### src/rtl/reset_sequencer_pkg.sv
// Shared definitions for the staged reset sequencer: state encoding,
// stage-count limits and small elaboration-time helpers.
package robot_rst_pkg;

  // Sequencer states
  typedef enum logic [1:0] {
    ST_UP    = 2'd0,
    ST_RUN   = 2'd1,
    ST_DOWN  = 2'd2,
    ST_FAULT = 2'd3
  } seq_state_e;

  // Legal range of NUM_STAGES
  localparam int MIN_STAGES = 1;
  localparam int MAX_STAGES = 8;

  // Stage index counts released stages, so it must hold 0..MAX_STAGES
  localparam int IDX_W = $clog2(MAX_STAGES + 1);

  // Larger of two integers, used to size the shared delay timer
  function automatic int max_int(input int a, input int b);
    return (a > b) ? a : b;
  endfunction

endpackage

### src/rtl/reset_sequencer_seq_timer.sv
// Delay timer for the reset sequencer. Counts up while enabled and reloads
// to zero when it reaches the runtime-selected limit, so it never wraps.
// The terminal-count flag tells the FSM that the current delay has expired.
module seq_timer
  #(parameter int W = 4)
  (
    input  logic         clk,
    input  logic         rst,
    input  logic         clr,
    input  logic         en,
    input  logic [W-1:0] limit,
    output logic         tc
  );

  logic [W-1:0] count_r;

  // Terminal count: the edge on which this is seen ends the delay
  assign tc = (count_r == limit);

  // Count up while enabled, reload to zero at the limit or on clear
  always_ff @(posedge clk) begin
    if (rst) begin
      count_r <= {W{1'b0}};
    end else if (clr) begin
      count_r <= {W{1'b0}};
    end else if (en) begin
      if (tc) begin
        count_r <= {W{1'b0}};
      end else begin
        count_r <= count_r + W'(1);
      end
    end else begin
      count_r <= count_r;
    end
  end

endmodule

### src/rtl/reset_sequencer.sv
// Staged reset sequencer. Releases NUM_STAGES subsystem resets one at a
// time (bit 0 first) with STAGE_DELAY cycles between releases. A fault
// re-asserts released stages highest-first, SHUT_DELAY cycles apart, then
// latches in FAULT until fault_clr arrives with fault low.
// NUM_STAGES must lie within MIN_STAGES..MAX_STAGES; both delays must be >= 1.
module reset_sequencer
  import robot_rst_pkg::*;
  #(
    parameter int NUM_STAGES  = 4,
    parameter int STAGE_DELAY = 1000,
    parameter int SHUT_DELAY  = 16
  )
  (
    input  logic                  clk,
    input  logic                  rst,
    input  logic                  fault,
    input  logic                  fault_clr,
    output logic [NUM_STAGES-1:0] stage_rst,
    output logic                  ready,
    output logic                  faulted,
    output logic                  busy
  );

  localparam int TMR_W = $clog2(max_int(STAGE_DELAY, SHUT_DELAY) + 1);

  localparam logic [TMR_W-1:0]      STAGE_LIM = TMR_W'(STAGE_DELAY - 1);
  localparam logic [TMR_W-1:0]      SHUT_LIM  = TMR_W'(SHUT_DELAY - 1);
  localparam logic [IDX_W-1:0]      ONE_IDX   = IDX_W'(1);
  localparam logic [IDX_W-1:0]      LAST_IDX  = IDX_W'(NUM_STAGES - 1);
  localparam logic [NUM_STAGES-1:0] STAGE_ONE = NUM_STAGES'(1);
  localparam logic [NUM_STAGES-1:0] ALL_HELD  = {NUM_STAGES{1'b1}};

  seq_state_e              state_r;
  logic [IDX_W-1:0]        idx_r;        // number of stages currently released
  logic [NUM_STAGES-1:0]   stage_rst_r;
  logic                    ready_r;
  logic                    faulted_r;
  logic                    busy_r;

  logic                    tmr_clr_s;
  logic                    tmr_en_s;
  logic [TMR_W-1:0]        tmr_lim_s;
  logic                    tmr_tc_s;
  logic [NUM_STAGES-1:0]   release_mask_s;  // next stage to release
  logic [NUM_STAGES-1:0]   top_mask_s;      // highest released stage

  assign release_mask_s = STAGE_ONE << idx_r;
  assign top_mask_s     = STAGE_ONE << (idx_r - ONE_IDX);

  // Timer control: run in UP/DOWN, held at zero in RUN/FAULT and on fault entry
  always_comb begin
    tmr_clr_s = 1'b0;
    tmr_en_s  = 1'b0;
    tmr_lim_s = STAGE_LIM;
    case (state_r)
      ST_UP: begin
        if (fault) begin
          tmr_clr_s = 1'b1;
        end else begin
          tmr_en_s = 1'b1;
        end
      end
      ST_DOWN: begin
        tmr_en_s  = 1'b1;
        tmr_lim_s = SHUT_LIM;
      end
      ST_RUN: begin
        tmr_clr_s = 1'b1;
      end
      ST_FAULT: begin
        tmr_clr_s = 1'b1;
      end
      default: begin
        tmr_clr_s = 1'b1;
      end
    endcase
  end

  seq_timer #(.W(TMR_W)) u_timer (
    .clk   (clk),
    .rst   (rst),
    .clr   (tmr_clr_s),
    .en    (tmr_en_s),
    .limit (tmr_lim_s),
    .tc    (tmr_tc_s)
  );

  // Sequencer FSM with registered stage resets and status flags
  always_ff @(posedge clk) begin
    if (rst) begin
      state_r     <= ST_UP;
      idx_r       <= {IDX_W{1'b0}};
      stage_rst_r <= ALL_HELD;
      ready_r     <= 1'b0;
      faulted_r   <= 1'b0;
      busy_r      <= 1'b1;
    end else begin
      case (state_r)
        ST_UP, ST_RUN: begin
          if (fault) begin
            // Fault beats any release due on this edge
            ready_r <= 1'b0;
            if (idx_r <= ONE_IDX) begin
              // Nothing or only stage 0 released: straight to FAULT
              stage_rst_r <= ALL_HELD;
              idx_r       <= {IDX_W{1'b0}};
              state_r     <= ST_FAULT;
              faulted_r   <= 1'b1;
              busy_r      <= 1'b0;
            end else begin
              stage_rst_r <= stage_rst_r | top_mask_s;
              idx_r       <= idx_r - ONE_IDX;
              state_r     <= ST_DOWN;
              busy_r      <= 1'b1;
            end
          end else if ((state_r == ST_UP) && tmr_tc_s) begin
            stage_rst_r <= stage_rst_r & ~release_mask_s;
            idx_r       <= idx_r + ONE_IDX;
            if (idx_r == LAST_IDX) begin
              state_r <= ST_RUN;
              ready_r <= 1'b1;
              busy_r  <= 1'b0;
            end else begin
              state_r <= ST_UP;
            end
          end else begin
            state_r <= state_r;
          end
        end
        ST_DOWN: begin
          // fault and fault_clr are deliberately ignored while shutting down
          if (tmr_tc_s) begin
            stage_rst_r <= stage_rst_r | top_mask_s;
            idx_r       <= idx_r - ONE_IDX;
            if (idx_r == ONE_IDX) begin
              state_r   <= ST_FAULT;
              faulted_r <= 1'b1;
              busy_r    <= 1'b0;
            end else begin
              state_r <= ST_DOWN;
            end
          end else begin
            state_r <= ST_DOWN;
          end
        end
        ST_FAULT: begin
          stage_rst_r <= ALL_HELD;
          if (fault_clr && !fault) begin
            state_r   <= ST_UP;
            idx_r     <= {IDX_W{1'b0}};
            faulted_r <= 1'b0;
            busy_r    <= 1'b1;
          end else begin
            state_r <= ST_FAULT;
          end
        end
        default: begin
          // Unreachable encoding: fail safe with everything held in reset
          state_r     <= ST_FAULT;
          idx_r       <= {IDX_W{1'b0}};
          stage_rst_r <= ALL_HELD;
          ready_r     <= 1'b0;
          faulted_r   <= 1'b1;
          busy_r      <= 1'b0;
        end
      endcase
    end
  end

  assign stage_rst = stage_rst_r;
  assign ready     = ready_r;
  assign faulted   = faulted_r;
  assign busy      = busy_r;

endmodule

### config.mk
export PLATFORM = asap7
export DESIGN_NAME = reset_sequencer
export DESIGN_NICKNAME = d
export VERILOG_FILES = /design/src/rtl/reset_sequencer_pkg.sv /design/src/rtl/reset_sequencer_seq_timer.sv /design/src/rtl/reset_sequencer.sv
export SDC_FILE = /design/constraint.sdc
export NUM_CORES = 1
export LEC_CHECK = 0
export ABC_CLOCK_PERIOD_IN_PS = 360
export BUFFER_PORTS_ARGS = -buffer_cell BUFx2_ASAP7_75t_R
export CORE_MARGIN = 2.5
export CORE_UTILIZATION = 35
export CORNER = TC
export DETAILED_ROUTE_END_ITERATION = 7
export HOLD_SLACK_MARGIN = 12.0
export PLACE_DENSITY = 0.53
export REMOVE_ABC_BUFFERS = 1
export SYNTH_ARGS = -nofsm -noshare
export SYNTH_HDL_FRONTEND = slang
export SYNTH_SLANG_ARGS = --single-unit
### constraint.sdc
# times in ps, capacitances in fF
create_clock -name clk -period 360 [get_ports clk]
set_clock_uncertainty 5 [all_clocks]
set_input_delay 0 -clock clk [delete_from_list [all_inputs] [get_ports clk]]
set_output_delay 0 -clock clk [all_outputs]
set_load 5 [all_outputs]
==> results of run 1 <==
## flip-flops by register name (all words and copies together), names as in the netlist
register and cells:
ready 1, u_timer.count_r 10, state_r 2, busy 1
stage_rst 4, faulted 1, idx_r 4
## logic make-up (layout without fill, tap and decap cells)
kind of cell	Yosys count	after routing	synth area share
AOI/OAI and AO/OA	45	45	0.233
DFF	23	23	0.304
buffers and inverters	36	52	0.0933
xor gates and xnor gates	3	3	0.0218
and+or+nand+nor	81	81	0.347
## critical path: cells and delay by family, from the launching register on
family | cells | cell delay, ps
xor gates and xnor gates | 1 | 35
DFF | 1 | 76
and+or+nand+nor | 5 | 189
## per-layer routing
layer,part of all wire,vias up,global-route usage
M1,-,703,-
M2,0.43,963,0.0828
M3,0.47,75,0.0619
M4,0.082,5,0.00643
M5,0.013,0,0.00874
M6,0,0,0
M7,0,-,0
## Yosys cell counts, types with 2 or more instances
cell,count
BUFx2,11
XOR2x2,2
AO221x1,3
AO32x1,2
AO21x1,11
DFFHQNx1,23
INVx1,22
AND2x2,5
NAND2x1,11
NOR2x1,10
OR4x1,7
OR5x1,2
AND5x1,2
OA33x2,2
AND3x1,18
AND4x1,6
OR3x1,12
OR2x2,4
AOI21x1,5
NOR3x1,2
OA211x2,7
OA21x2,4
OAI21x1,8
## path summary, 6_finish.rpt
check	cells past startpoint	slack (ps)	end	start
min reg2reg	1	54	faulted$_SDFFE_PP0P_	faulted$_SDFFE_PP0P_
max reg2reg	6	48	u_timer.count_r[9]$_SDFFE_PP0P_	u_timer.count_r[0]$_SDFFE_PP0P_
max	6	48	u_timer.count_r[9]$_SDFFE_PP0P_	u_timer.count_r[0]$_SDFFE_PP0P_
min	4	23	stage_rst[1]$_SDFFE_PP1P_	rst
## cell usage in the layout (no fill, tap or decap), drive strengths merged, types with 8 or more instances in the layout
cell / n
AO21: 11
INV: 23
NAND2: 12
OAI21: 8
AND3: 18
BUF: 29
OR3: 12
DFFHQN: 23
NOR2: 10
## final cells by class
cell class                 count  area [um^2]
sequential                    23         6.71
clock buffer                   4        0.656
multi-input combinational    129         13.3
inverter                      23         1.02
tap                           56         1.63
timing repair buffer          25         1.90
fill                         313         34.4
## where the power goes
part / internal (mW) / leakage [nW] / switching (mW)
Combinational: 0.0244 / 15.3 / 0.0285
Clock: 0.0361 / 0.921 / 0.0257
Sequential: 0.0802 / 5.06 / 0.00571
## through the flow
stage | utilization | setup WS (ps)
final | 0.423 | 48.3
after global routing | 0.423 | 37.5
after CTS | 0.423 | 47.5
after detailed placement | 0.399 | 52.4
after global placement | 0.399 | 56.0
after floorplan | - | -3.87
==> qor.yml, run 1 <==
yosys:
  yosys.area.top_type: "DFFHQNx1"
  yosysWarnings: 1
  ys_async_sr_fraction: 0
  ys_types: 32
  ys_seq_area_frac: 0.304
  synth-main-ff-cell: "DFFHQNx1"
  synth_cells: 188
  synth_top_area_frac: 0.304
  netlist_area_um2: 22.0
  synth_area_per_cell_um2: 0.117
  synth_seq_cells: 23
  synthTopCellsByArea: "DFFHQNx1 (30%), AND3x1 (7.1%), OR3x1 (4.8%)"
sta:
  period_minus_slack_ps: 312
  finalCritPeriodShare: 0.866
  fin_tns_setup_ps: 0
  max_slew_margin: 0.696
  setup_viol: 0
  report.final.slew_viol_count: 0
  rsz0062_at_grt: "false"
  worst_slew_pin_slew_ps: 97.2
  whs_ps: 22.8
  timing.fmax_ghz: 3.21
  hold_violations: 0
place:
  placed_area_um2: 23.8
  numPortBuffers: 10
  hpwl_um: 325
  gp_congestion: 0.545
  dp.cells: 246
floorplanning:
  io_pins: 11
  dieArea_um2: 167
  row_count: 28
  start_util: 0.370
  core_area_um2: 59.6
  dieHeight_um: 12.9
  dieWidth_um: 12.9
power_and_ir_drop:
  p_leak_nw: 21.2
  power.total_uw: 201
  power.density_nw_per_um2: 7960
  vdd_drop_max_v: 0.00173
routing:
  routed_via_density: 6.72
  drt_first_pass_iters: 3
  wl_m4_um: 37
  wl_m2_um: 194
  drtIter0Drc: 55
  num_vias: 1746
  wl_per_cell_um: 1.74
  totalWireLength_um: 453
  route.m3.wl_um: 215
  drc_errors: 0
  ant_nets: 0
grt:
  grt_usage: 0.0331
  grt_pass1_vias: 1618
  overflow: 0
  grt_first_pass_wirelength_um: 751
  grt_max_degree: 22
worst_setup_path:
  critPathLaunchType: "flip-flop"
  crit_type: "flip-flop to flip-flop"
  critical_path_peak_fanout: 6
  cp-end-kind: "flip-flop"
  worstPathCellList: "OR4x1 -> OR3x1 -> OR2x2 -> OR4x1 -> XOR2x2 -> AND2x4"
  cp.arrival_ps: 353
  crit_top_cell: "OR4x1"
  slowest_delay_ps: 76
  slowest_stage: "DFFHQNx1"
  required_ps: 401
cts:
  cts_setup_buffers: 0
  clkSinkCount: 23
  cts_tree: "built"
  cts_resized: 0
  clkTransAtPathRegs_ps: 46
  numCtsBuffers: 3
  cts_buffer_depth: 2
  htreeDepth: 1
  root_buffer: "BUFx2"
  ctsHoldBuffers: 10
  worstSkewPairLatency_ps: 52
final_layout:
  fin_area_um2: 25.2
  stdcell_count: 260
  nets: 209
  num_antenna_cells: 0
  area.growth.synth_to_final_pct: 14.3
  drive_gt1_frac: 0.289
run:
  cap_violations: 0
min_path:
  hold_path.class: "input pin to flip-flop"
status:
  status: "completed"
(Power assumes the default switching activity.)
==> inputs of run 2 (changes only) <==
--- a/config.mk
+++ b/config.mk
@@ -5,6 +5,7 @@
 export SDC_FILE = /design/constraint.sdc
 export NUM_CORES = 1
 export LEC_CHECK = 0
+export ABC_AREA = 1
 export ABC_CLOCK_PERIOD_IN_PS = 360
 export BUFFER_PORTS_ARGS = -buffer_cell BUFx2_ASAP7_75t_R
 export CORE_MARGIN = 2.5
==> run 2 against run 1 <==
Against the previous run: maximum frequency shrank 4.0%; hold slack lost 9.5 ps; register-to-register slack lost 13 ps; die area grew 2.7%; final cell count grew 6.5%; clock power shrank 27%; critical path type unchanged.
==> qor.yml, run 2 <==
status:
  status: "completed"
grt:
  overflow: 0  # unchanged
  grt_pass1_vias: 1426  # -12%
  grt_first_pass_wirelength_um: 662  # -12%
  grt_usage: 0.0281  # -0.00496
  grt_max_degree: 14  # -36%
final_layout:
  drive_gt1_frac: 0.265  # -0.0244
  num_antenna_cells: 0  # unchanged
  largest_reg_flops: 10  # unchanged
  nets: 224  # +7.2%
  final_cell_mix: "NAND2x1 (33), INVx1 (28), DFFHQNx1 (23), BUFx2 (23), NOR2x1 (20)"
  regMostFlops: "u_timer.count_r"
  area.growth.synth_to_final_pct: 13.6
  fin_area_um2: 26.2  # +3.8%
  layout_commonest_cell: "NAND2x1"
  nFillCells: 341  # +8.9%
  stdcell_count: 277  # +6.5%
worst_setup_path:
  crit_top_cell: "NAND2x2"
  rrSetupSlack_ps: 35  # -13 ps
  regToRegStartpoint: "state_r[1]$_SDFFE_PP0P_"
  crit_type: "flip-flop to flip-flop"
  slowest_stage: "DFFHQNx1"
  critPathLaunch: "state_r[1]$_SDFFE_PP0P_"
  cp.arrival_ps: 360  # +7 ps
  critical_path_peak_fanout: 8  # +2
  critPathLaunchType: "flip-flop"
  reg2reg_to: "idx_r[1]$_SDFFE_PP0P_"
  worstPathCellList: "INVx8 -> NAND2x2 -> NAND2x2 -> NOR2x2 -> OAI21x1 -> OAI21x1 -> NAND2x2 -> AO21x2 -> NOR2x2"
  required_ps: 395  # -6 ps
  slowest_delay_ps: 90  # +14 ps
  r2r_cells: 9  # +3
  cp-end-kind: "flip-flop"
yosys:
  synthTopCellsByArea: "DFFHQNx1 (29%), NAND2x1 (13%), NOR2x1 (7.6%)"
  synth_cells: 198  # +5.3%
  synth_area_per_cell_um2: 0.116  # -0.84%
  netlist_area_um2: 23.0  # +4.4%
  synth_top_area_frac: 0.291  # -0.0129
  ys_seq_area_frac: 0.291  # -0.0129
  ys_top_cells_by_count: "NAND2x1 (33), INVx1 (28), DFFHQNx1 (23)"
  yosys.area.top_type: "DFFHQNx1"
  synth-main-ff-cell: "DFFHQNx1"
  synth_seq_cells: 23  # unchanged
  yosysWarnings: 1  # unchanged
  synth.most_common_cell: "NAND2x1"
  ys_types: 26  # -19%
  ys_async_sr_fraction: 0  # unchanged
routing:
  wl_per_cell_um: 1.40  # -20%
  drtIter0Drc: 11  # -80%
  ant_nets: 0  # unchanged
  drc_errors: 0  # unchanged
  totalWireLength_um: 388  # -14%
  num_vias: 1487  # -15%
  drt_first_pass_iters: 2  # -1
  routed_via_density: 5.37  # -20%
cts:
  clkSinkCount: 23  # unchanged
  numCtsBuffers: 3  # unchanged
  clkTransAtPathRegs_ps: 43  # -2 ps
  cts_buffer_depth: 2  # unchanged
  worstSkewPairLatency_ps: 51  # about the same
  cts_tree: "built"
  cts_setup_buffers: 0  # unchanged
  htreeDepth: 1  # unchanged
  root_buffer: "BUFx2"
floorplanning:
  start_util: 0.365  # -0.00444
  dieWidth_um: 13.1  # +1.3%
  dieArea_um2: 172  # +2.7%
  dieHeight_um: 13.1  # +1.3%
  io_pins: 11  # unchanged
  row_count: 29  # +3.6%
  core_area_um2: 63.0  # +5.7%
power_and_ir_drop:
  power.total_uw: 205  # +2.2%
  p_leak_nw: 20.6  # -2.9%
  vdd_drop_max_v: 0.00206  # +19%
  power.density_nw_per_um2: 7840  # -1.6%
place:
  gp_congestion: 0.527  # -3.2%
  numPortBuffers: 10  # unchanged
  placed_area_um2: 25.0  # +5.0%
  hpwl_um: 304  # -6.6%
  dp.cells: 263  # +6.9%
min_path:
  hold_path.startpoint: "fault"
  holdPathEnd: "idx_r[3]$_SDFFE_PP0P_"
  hold_path.class: "input pin to flip-flop"
  hold_depth: 6  # +2
sta:
  hold_violations: 0  # unchanged
  fin_tns_setup_ps: 0  # unchanged
  timing.fmax_ghz: 3.08  # -4.0%
  max_slew_margin: 0.616  # -0.0806
  rsz0062_at_grt: "false"
  period_minus_slack_ps: 325  # +12.9 ps
  finalCritPeriodShare: 0.902  # +0.0358
  worst_slew_pin_slew_ps: 123  # +25.8 ps
  setup_viol: 0  # unchanged
  report.final.slew_viol_count: 0  # unchanged
  whs_ps: 13.3  # -9.52 ps
run:
  cap_violations: 0  # unchanged
run 2: changes by cell type after synthesis, sizes merged, moves of 4 or more:
| cell | previous run | this run |
|---|---|---|
| OA211 | 7 | 0 |
| AND3 | 18 | 13 |
| OR4 | 7 | 0 |
| INV | 23 | 31 |
| OR3 | 12 | 3 |
| AO21 | 11 | 15 |
| AOI21 | 5 | 10 |
| NOR2 | 10 | 26 |
| NAND2 | 12 | 37 |
| BUF | 13 | 4 |
| NAND3 | 0 | 6 |
| AND4 | 6 | 1 |
run 2: what timing repair did:
| item | CTS | global route |
|---|---|---|
| endpoints found under the hold margin | 6 | 0 |
| hold buffers | 10 | 0 |
| resized for setup | 0 | 0 |
run 2: where the power goes:
part / internal [mW] / switching, mW / total (mW)
Combinational: 0.0280 / 0.0426 / 0.0706
Clock: 0.0203 / 0.0246 / 0.0449
Sequential: 0.0830 / 0.00647 / 0.0895
run 2: worst max path at each step:
| stage | slack (ps) | depth (start not counted) | to |
|---|---|---|---|
| 3_3_place_gp | 42 | 9 | idx_r[1]$_SDFFE_PP0P_ |
| 5_1_grt | 16 | 9 | idx_r[2]$_SDFFE_PP0P_ |
| 3_5_place_dp | 36 | 9 | idx_r[1]$_SDFFE_PP0P_ |
| 6_report | 35 | 9 | idx_r[1]$_SDFFE_PP0P_ |
| 2_1_floorplan | 42 | 8 | idx_r[1]$_SDFFE_PP0P_ |
| 4_1_cts | 35 | 8 | idx_r[2]$_SDFFE_PP0P_ |
run 2: kinds of logic (layout without fill, tap and decap cells):
kind of cell,after synthesis,in the layout,share of synthesized area
flops,23,23,0.291
buf+inv,35,56,0.0893
xor+xnor,2,2,0.0139
compound gates,41,41,0.189
simple gates,97,97,0.417
run 2: critical path, delay by kind of cell, from the launching register on:
kind,cells,cell delay [ps]
AO/OA/AOI/OAI,3,109
flip-flops,1,90
AND/OR/NAND/NOR,5,88
buffers and inverters,1,17
run 2: final cells by class:
class / instances / area, um^2 / area share
clock buffers: 4 / 0.423 / 0.0162
multi-input cells: 140 / 14.3 / 0.545
flip-flops and latches: 23 / 6.71 / 0.256
well taps: 58 / 1.69 / 0.0647
inverters: 31 / 1.53 / 0.0585
repair buffers: 21 / 1.55 / 0.0591
run 2: layer usage:
metal | vias up | track usage | routed length, um
M1 | 667 | - | -
M7 | - | 0 | 0
M5 | 2 | 0.0110 | 10
M3 | 38 | 0.0512 | 178
M4 | 7 | 0.00338 | 18
M2 | 773 | 0.0704 | 180
M6 | 0 | 0 | 0
run 2: per-stage QoR:
stage,utilization,worst slack [ps]
after floorplan,-,41.8
after global placement,0.397,41.7
after detailed placement,0.397,36.2
after CTS,0.415,35.4
after global routing,0.415,16.0
final,0.415,35.4
